===== config.mk =====
export PLATFORM = asap7
export DESIGN_NAME = gemm_sequencer
export DESIGN_NICKNAME = d
export VERILOG_FILES = /design/src/rtl/gemm_sequencer.sv
export SDC_FILE = /design/constraint.sdc
export NUM_CORES = 1
export LEC_CHECK = 0
export BUFFER_PORTS_ARGS = -buffer_cell BUFx2_ASAP7_75t_R
export CORE_ASPECT_RATIO = 1.5
export CORE_MARGIN = 1.2
export CORE_UTILIZATION = 62
export CORNER = WC
export DETAILED_ROUTE_END_ITERATION = 8
export PLACE_DENSITY = 0.86
export SYNTH_ARGS = -nofsm -noshare
export SYNTH_HDL_FRONTEND = slang
export SYNTH_SLANG_ARGS = --single-unit

===== constraint.sdc =====
# times in ps, capacitances in fF
create_clock -name clk -period 1230 [get_ports clk]
set_input_delay 246 -clock clk [delete_from_list [all_inputs] [get_ports clk]]
set_output_delay 246 -clock clk [all_outputs]
set_load 5 [all_outputs]

===== src/rtl/gemm_sequencer.sv =====
// Operand staging and control for the GEMM systolic array: A/B buffers, skewed edge feed,
// drain wait, result snapshot and valid/ready streaming. Define GEMM_SEQ_PERF_EN for perf_cycles.
module gemm_sequencer #(
    parameter int M          = 4,
    parameter int K          = 4,
    parameter int N          = 4,
    parameter int DATA_WIDTH = 8,
    parameter int DRAIN_CYC  = M + N,
    localparam int A_AW = (M * K > 1) ? $clog2(M * K) : 1,
    localparam int B_AW = (K * N > 1) ? $clog2(K * N) : 1
) (
    input  logic                      clk,
    input  logic                      reset_n,
    input  logic                      start,
    output logic                      busy,
    output logic                      done,
    input  logic                      a_wr_en,
    input  logic [A_AW-1:0]           a_wr_addr,
    input  logic [DATA_WIDTH-1:0]     a_wr_data,
    input  logic                      b_wr_en,
    input  logic [B_AW-1:0]           b_wr_addr,
    input  logic [DATA_WIDTH-1:0]     b_wr_data,
    output logic                      arr_clr,
    output logic [M*DATA_WIDTH-1:0]   arr_a,
    output logic [N*DATA_WIDTH-1:0]   arr_b,
    input  logic [M*N*32-1:0]         arr_c,
    output logic                      res_valid,
    input  logic                      res_ready,
    output logic [31:0]               res_data,
`ifdef GEMM_SEQ_PERF_EN
    output logic [31:0]               perf_cycles,
`endif
    output logic                      res_last
);

    localparam int FEED_LEN = K + ((M > N) ? M : N) - 1;
    localparam int MAX_FD   = (FEED_LEN > DRAIN_CYC) ? FEED_LEN : DRAIN_CYC;
    localparam int CNT_MAX  = (MAX_FD > M * N) ? MAX_FD : M * N;
    localparam int CW       = $clog2(CNT_MAX + 1);
    localparam int R_AW     = (M * N > 1) ? $clog2(M * N) : 1;

    typedef enum logic [2:0] {
        S_IDLE,
        S_CLEAR,
        S_FEED,
        S_DRAIN,
        S_SNAP,
        S_OUTPUT
    } state_t;

    state_t          state_reg, state_next;
    logic [CW-1:0]   cnt_reg, cnt_next;
    logic            done_reg, done_next;
    logic            arr_clr_reg;

    // Every row/column reads its buffer in the same cycle, so the buffers stay in registers.
    logic [DATA_WIDTH-1:0] a_mem [M*K];
    logic [DATA_WIDTH-1:0] b_mem [K*N];
    logic [31:0]           res_mem [M*N];

    always_ff @(posedge clk) begin
        if (state_reg == S_IDLE) begin
            if (a_wr_en && int'(a_wr_addr) < M * K) a_mem[a_wr_addr] <= a_wr_data;
            if (b_wr_en && int'(b_wr_addr) < K * N) b_mem[b_wr_addr] <= b_wr_data;
        end
    end

    always_ff @(posedge clk or negedge reset_n) begin
        if (!reset_n) begin
            state_reg   <= S_IDLE;
            cnt_reg     <= '0;
            done_reg    <= 1'b0;
            arr_clr_reg <= 1'b0;
        end else begin
            state_reg   <= state_next;
            cnt_reg     <= cnt_next;
            done_reg    <= done_next;
            arr_clr_reg <= (state_reg == S_CLEAR);
        end
    end

    always_comb begin
        state_next = state_reg;
        cnt_next   = cnt_reg;
        done_next  = 1'b0;
        case (state_reg)
            S_IDLE: begin
                if (start) begin
                    state_next = S_CLEAR;
                    cnt_next   = '0;
                end
            end
            S_CLEAR: begin
                state_next = S_FEED;
                cnt_next   = '0;
            end
            S_FEED: begin
                if (cnt_reg == CW'(FEED_LEN - 1)) begin
                    state_next = S_DRAIN;
                    cnt_next   = '0;
                end else begin
                    cnt_next = cnt_reg + 1'b1;
                end
            end
            S_DRAIN: begin
                if (cnt_reg == CW'(DRAIN_CYC - 1)) begin
                    state_next = S_SNAP;
                    cnt_next   = '0;
                end else begin
                    cnt_next = cnt_reg + 1'b1;
                end
            end
            S_SNAP: begin
                state_next = S_OUTPUT;
                cnt_next   = '0;
            end
            S_OUTPUT: begin
                if (res_ready) begin
                    if (cnt_reg == CW'(M * N - 1)) begin
                        state_next = S_IDLE;
                        cnt_next   = '0;
                        done_next  = 1'b1;
                    end else begin
                        cnt_next = cnt_reg + 1'b1;
                    end
                end
            end
            default: begin
                state_next = S_IDLE;
                cnt_next   = '0;
            end
        endcase
    end

    // Row gi lags the feed step by gi cycles, which forms the west-edge wavefront.
    genvar gi;
    generate
        for (gi = 0; gi < M; gi++) begin : g_row
            int                    k_pos;
            logic                  hit;
            logic [A_AW-1:0]       rd_addr;
            logic [DATA_WIDTH-1:0] a_q;
            assign k_pos   = int'(cnt_reg) - gi;
            assign hit     = (state_reg == S_FEED) && (k_pos >= 0) && (k_pos < K);
            assign rd_addr = A_AW'(gi * K + k_pos);
            always_ff @(posedge clk or negedge reset_n) begin
                if (!reset_n) a_q <= '0;
                else          a_q <= hit ? a_mem[rd_addr] : '0;
            end
            assign arr_a[gi*DATA_WIDTH +: DATA_WIDTH] = a_q;
        end

        for (gi = 0; gi < N; gi++) begin : g_col
            int                    k_pos;
            logic                  hit;
            logic [B_AW-1:0]       rd_addr;
            logic [DATA_WIDTH-1:0] b_q;
            assign k_pos   = int'(cnt_reg) - gi;
            assign hit     = (state_reg == S_FEED) && (k_pos >= 0) && (k_pos < K);
            assign rd_addr = B_AW'(k_pos * N + gi);
            always_ff @(posedge clk or negedge reset_n) begin
                if (!reset_n) b_q <= '0;
                else          b_q <= hit ? b_mem[rd_addr] : '0;
            end
            assign arr_b[gi*DATA_WIDTH +: DATA_WIDTH] = b_q;
        end
    endgenerate

    always_ff @(posedge clk) begin
        if (state_reg == S_SNAP) begin
            for (int i = 0; i < M * N; i++) res_mem[i] <= arr_c[i*32 +: 32];
        end
    end

    assign busy      = (state_reg != S_IDLE);
    assign done      = done_reg;
    assign arr_clr   = arr_clr_reg;
    assign res_valid = (state_reg == S_OUTPUT);
    assign res_last  = res_valid && (cnt_reg == CW'(M * N - 1));
    assign res_data  = res_valid ? res_mem[R_AW'(cnt_reg)] : '0;

`ifdef GEMM_SEQ_PERF_EN
    logic [31:0] perf_reg;
    always_ff @(posedge clk or negedge reset_n) begin
        if (!reset_n) begin
            perf_reg <= '0;
        end else if (state_reg == S_IDLE) begin
            if (start) perf_reg <= '0;
        end else if (perf_reg != 32'hFFFF_FFFF) begin
            perf_reg <= perf_reg + 32'd1;
        end
    end
    assign perf_cycles = perf_reg;
`endif

endmodule


==> impl_metrics.toml, run 1 <==
[logic_synthesis]
synth-async-reset-ratio = 0.0879
yosysSeqAreaShare = 0.462
ys.flop_type = "DFFHQNx1"
avgSynthCellArea_um2 = 0.128
synth_common_cells = "813 x AO21x1, 768 x DFFHQNx1, 484 x NOR2x1"
synthTopCellsByArea = "DFFHQNx1 41%, AO21x1 13%, NOR2x1 7.8%"
synth_most_common_cell = "AO21x1"
yosysWarnings = 1
synth_cell_type_count = 35
syn_inst = 4272
synth.cell_area_um2 = 546
ys_ff_latch = 842
synth_top_cell_by_area = "DFFHQNx1"
synth_top_area_frac = 0.410

[cts]
cts_tree = "built"
numCtsBuffers = 42
clock_latency_ps = 141
cts_resized = 0
clock_sinks = 842
cts_setup_buffers = 0
cts-hold-fix-buffers = 0
cts_buffer_depth = 3
ctsHtreeMaxLevel = 2
clk_pin_slew_ps = 26
root_buffer = "BUFx8"

[critical_path]
rr_worst_depth = 6
end_kind = "primary output"
path_depth = 7
critPathRequiredTime_ps = 984
r2r_start = "state_reg[2]"
cp_cell_sequence = "BUFx6f, BUFx5, NAND2x1, OA211x2, OR3x1, AND4x1, BUFx2"
r2r-end = "res_mem[9][6]"
path_max_fanout = 71
cp_slowest_cell = "DFFASRHQNx1"
crit_end = "res_data[0]"
critPathBufInv = 3
cp_top_family = "buffers and inverters"
crit_path_start_kind = "flop"
crit_start = "cnt_reg[0]"
r2r_slack_ps = 514
cp.arrival_ps = 795
slowest_delay_ps = 154
crit_type = "flop to primary output"

[timing]
tightest_slew_ps = 284
final.min_clock_period_ps = 1041
final-hold-violation-count = 0
skew_ps = 15.1
fmax_mhz = 961
maxSlewHeadroom = 0.111
finalSetupViolations = 0
final_max_slew_viol_count = 0
rsz0062_at_grt = "false"
post-route-period-util = 0.846
finalSetupTns_ps = 0
setup_ws_ps = 189

[detailed_routing]
drtIter0Drc = 1322
wl_m2_um = 4360
vias = 38500
antenna_left = 0
m4RoutedLength_um = 1860
vias_per_cell = 7.61
wire_per_inst_um = 2.69
finalWirelength_um = 13600
wl_m3_um = 6760
dr.pass1.iters = 5
drc = 0

[floorplanning]
dieWidth_um = 26.6
core_region_area_um2 = 873
dieArea_um2 = 1030
initial_core_util = 0.625
ios = 643
die_h_um = 38.7
rows = 134

[global_route]
grt_max_degree = 103
overflow = 0
track_usage = 0.153
first_global_vias = 34900
grt_pass1_wl_um = 19800

[final_layout]
fillCellCount = 4395
drive_above_1_share = 0.327
regMostFlops = "res_mem"
reg_top3 = "res_mem (512), a_mem (128), b_mem (128)"
final-seq-area_um2 = 252
largest_reg_flops = 512
fin_nets = 5300
n_antenna_cell = 0
multi_input_area_um2 = 249
syn2layout_area_growth_pct = 10.2

[power]
p_leak_nw = 7220
vdd_drop_max_mv = 1.86
p_int_mw = 2.05
power_frac_comb = 0.426
p_total_mw = 3.07
switching_share = 0.332
p_seq_frac = 0.427
cellPowerDensity_nw_per_um2 = 5110
switchingPower_mw = 1.02
clockPowerShare = 0.147

[job]
cap_violations = 0

[placed_design]
place.gp.congestion = 0.645
io_buffer_count = 642
hpwl_um = 9950
dp_slack_ps = 358

[outcome]
status = "completed"

[worst_hold_path]
hp-class = "flop to flop"
-- area by class of cell --
| class | count | share of cell area |
|---|---|---|
| Clock buffer | 64 | 0.0288 |
| Clock inverter | 10 | 0.00191 |
| Tap cell | 268 | 0.0130 |
| Tie cell | 74 | 0.00538 |
| Timing Repair Buffer | 682 | 0.0845 |
| Multi-Input combinational cell | 2659 | 0.414 |
| Inverter | 457 | 0.0334 |
| Sequential cell | 842 | 0.419 |
-- cells by family after synthesis --
logic type / count (synthesis) / synth area share
and+or+nand+nor: 1338 / 0.221
other: 1 / 0.0000801
DFF: 842 / 0.462
xor gates and xnor gates: 3 / 0.000881
AOI/OAI and AO/OA: 1318 / 0.234
buffers and inverters: 770 / 0.0820
-- stage by stage --
step	utilization	cell area, um^2	hold slack [ps]	cells
6_report	0.689	602	97.4	5056
5_1_grt	0.689	602	98.5	5056
4_1_cts	0.689	602	97.1	5056
3_5_place_dp	0.668	583	96.5	4982
3_3_place_gp	0.668	583	96.0	4982
2_1_floorplan	-	549	93.6	4345
-- power by group through the flow --
stage / combinational [mW] / sequential [mW] / clock, mW
floorplan: 1.15 / 1.31 / 0
global placement: 1.28 / 1.33 / 0
detailed placement: 1.29 / 1.33 / 0
CTS: 1.30 / 1.31 / 0.452
global route: 1.37 / 1.33 / 0.468
finish: 1.31 / 1.31 / 0.453
-- layer usage --
metal,vias to the layer above,share of wire,track usage
M1,14900,-,-
M2,20500,0.32,0.333
M3,2735,0.50,0.324
M4,420,0.14,0.0458
M5,0,0.046,0.0416
M6,0,0,0
M7,-,0,0
-- cells in the final DEF (no fill, tap or decap), types with 5 or more instances in the layout --
cell type,instances
NAND2x1,389
INVx1,452
AND2x2,269
OA211x2,340
BUFx6f,7
AO21x1,813
BUFx3,7
BUFx5,12
INVx3,6
BUFx16f,38
OR2x2,6
BUFx10,7
OA21x2,152
OR4x1,33
DFFHQNx1,768
AND2x4,25
AND4x1,32
AND3x1,8
BUFx8,7
OR3x1,73
TIEHIx1,74
AOI21x1,6
BUFx2,660
NOR2x1,484
DFFASRHQNx1,74
NAND2x2,5
AND5x1,7
-- worst reg2reg max path: stages (launching register included) --
cell	delay, ps
DFFASRHQNx1	160
INVx1	57
AND3x2	147
BUFx6f	131
BUFx2	118
AND2x2	47
AO21x1	25
-- how the worst min path moves through the flow --
| stage | to | cells past startpoint | startpoint |
|---|---|---|---|
| after floorplan | res_mem[14][31] | 2 | res_mem[14][31] |
| final | res_mem[13][0] | 2 | res_mem[13][0] |
| after CTS | res_mem[15][20] | 2 | res_mem[15][20] |
| after global placement | res_mem[14][31] | 2 | res_mem[14][31] |
| after detailed placement | res_mem[1][15] | 2 | res_mem[1][15] |
| after global routing | res_mem[11][10] | 2 | res_mem[11][10] |
Power figures use the tool's default switching activity.
==> run 2, diff against run 1 <==
--- a/config.mk
+++ b/config.mk
@@ -8,10 +8,10 @@
 export BUFFER_PORTS_ARGS = -buffer_cell BUFx2_ASAP7_75t_R
 export CORE_ASPECT_RATIO = 1.5
 export CORE_MARGIN = 1.2
-export CORE_UTILIZATION = 62
+export CORE_UTILIZATION = 58
 export CORNER = WC
 export DETAILED_ROUTE_END_ITERATION = 8
-export PLACE_DENSITY = 0.86
+export PLACE_DENSITY = 0.81
 export SYNTH_ARGS = -nofsm -noshare
 export SYNTH_HDL_FRONTEND = slang
 export SYNTH_SLANG_ARGS = --single-unit
==> constraint.sdc (replaced) <==
# times in ps, capacitances in fF
create_clock -name clk -period 1045 [get_ports clk]
set_input_delay 209 -clock clk [delete_from_list [all_inputs] [get_ports clk]]
set_output_delay 209 -clock clk [all_outputs]
set_load 5 [all_outputs]
==> run 2 against run 1 <==
Non-clock buffer count up 1. Global-route usage shrank 0.86 points. Via count shrank 0.29%. Setup slack worse by 140 ps. Final cell count rose by 0.26%. Utilization shrank 4.3 points. Power up 17%. Sequential cell count is the same. Combinational power up 17%. Routed wire length rose by 1.1%.
==> impl_metrics.toml, run 2 (synthesis gave the netlist of run 1 again) <==
[cts]
ctsHtreeMaxLevel = 2
cts_setup_buffers = 0
clock_sinks = 842
root_buffer = "BUFx8"
cts_tree = "built"
cts_resized = 0
clk_pin_slew_ps = 26
cts-hold-fix-buffers = 0
clock_latency_ps = 142
numCtsBuffers = 43
cts_buffer_depth = 3

[timing]
tightest_slew_ps = 281
maxSlewHeadroom = 0.123
rsz0062_at_grt = "false"
final.min_clock_period_ps = 992
fmax_mhz = 1010
post-route-period-util = 0.950
finalSetupTns_ps = 0
finalSetupViolations = 0
skew_ps = 15.8
final_max_slew_viol_count = 0
final-hold-violation-count = 0

[power]
switchingPower_mw = 1.19
p_int_mw = 2.41
p_seq_frac = 0.427
vdd_drop_max_mv = 2.89
cellPowerDensity_nw_per_um2 = 5990
p_total_mw = 3.60
power_frac_comb = 0.425
p_leak_nw = 7210
clockPowerShare = 0.148
switching_share = 0.330

[detailed_routing]
wire_per_inst_um = 2.71
vias = 38400
vias_per_cell = 7.57
antenna_left = 0
dr.pass1.iters = 4
finalWirelength_um = 13700
drtIter0Drc = 1279
drc = 0

[final_layout]
fillCellCount = 4795
final_common_cell = "AO21x1"
n_antenna_cell = 0
layout_common_cells = "813 x AO21x1, 768 x DFFHQNx1, 659 x BUFx2"
largest_reg_flops = 512
drive_above_1_share = 0.328
fin_nets = 5302
syn2layout_area_growth_pct = 10.3
regMostFlops = "res_mem"
reg_top3 = "res_mem (512), a_mem (128), b_mem (128)"

[floorplanning]
dieArea_um2 = 1100
die_h_um = 40.0
dieWidth_um = 27.4
rows = 138
ios = 643
core_region_area_um2 = 932
initial_core_util = 0.586

[critical_path]
crit_type = "flop to primary output"
critPathBufInv = 3
crit_path_start_kind = "flop"
path_max_fanout = 94
critPathRequiredTime_ps = 836
slowest_delay_ps = 136
cp_cell_sequence = "BUFx5, BUFx2, OA211x2, OR3x1, AND4x1, BUFx2"
cp_top_family = "buffers and inverters"
crit_top_cell = "BUFx2"
cp_slowest_cell = "BUFx2"
cp.arrival_ps = 783
end_kind = "primary output"

[global_route]
grt_max_degree = 99
first_global_vias = 34500
grt_pass1_wl_um = 20000
overflow = 0
track_usage = 0.144

[worst_hold_path]
hp-class = "input pin to flop"

[job]
cap_violations = 0

[placed_design]
io_buffer_count = 642
place.gp.congestion = 0.614
hpwl_um = 9930

[outcome]
status = "completed"
==> run 2: final timing paths <==
path                                 start              end  slack (ps)  depth (start not counted)
max                             cnt_reg[1]     res_data[29]          53                          6
min                              res_ready             done          95                          2
max reg2reg                     cnt_reg[1]       cnt_reg[0]         330                          7
min reg2reg                res_mem[11][12]  res_mem[11][12]          97                          2
max in group asynchronous          reset_n  g_row[1].a_q[0]         736                          2
min in group asynchronous          reset_n  g_col[2].b_q[4]          96                          1
==> run 2: final cells by class <==
type / instances / area (um^2) / area share
Clock buffer: 66 / 17.5 / 0.0290
Clock inverter: 12 / 1.21 / 0.00201
Inverter: 457 / 20.1 / 0.0334
Multi-Input combinational cell: 2659 / 249 / 0.414
Sequential cell: 842 / 252 / 0.419
Tap cell: 276 / 8.05 / 0.0134
Tie cell: 74 / 3.24 / 0.00538
Timing Repair Buffer: 683 / 50.7 / 0.0843
==> run 2: metrics by stage <==
step                hold slack [ps]  worst slack [ps]  utilization  instance area (um^2)  instances
floorplan                      93.6               417            -                   549       4345
finish                         95.0              52.6        0.646                   602       5069
global placement               96.1               214        0.626                   583       4991
global route                   79.1              18.2        0.646                   602       5069
CTS                            85.0              44.9        0.646                   602       5069
detailed placement             95.4               206        0.626                   583       4991
==> run 2: power by group through the flow <==
stage                     sequential, mW  clock, mW  combinational [mW]
after CTS                           1.54      0.536                1.53
after floorplan                     1.54          0                1.35
after global routing                1.55      0.557                1.61
final                               1.54      0.535                1.53
after global placement              1.56          0                1.50
after detailed placement            1.56          0                1.52
==> run 2: layer usage <==
metal  wire, um  global-route usage  vias up
M1            -                   -    14900
M2         4680               0.333    20200
M3         6250               0.279     2932
M4         2240              0.0595      375
M5          568              0.0380        8
M6            5                   0        2
M7            0                   0        -
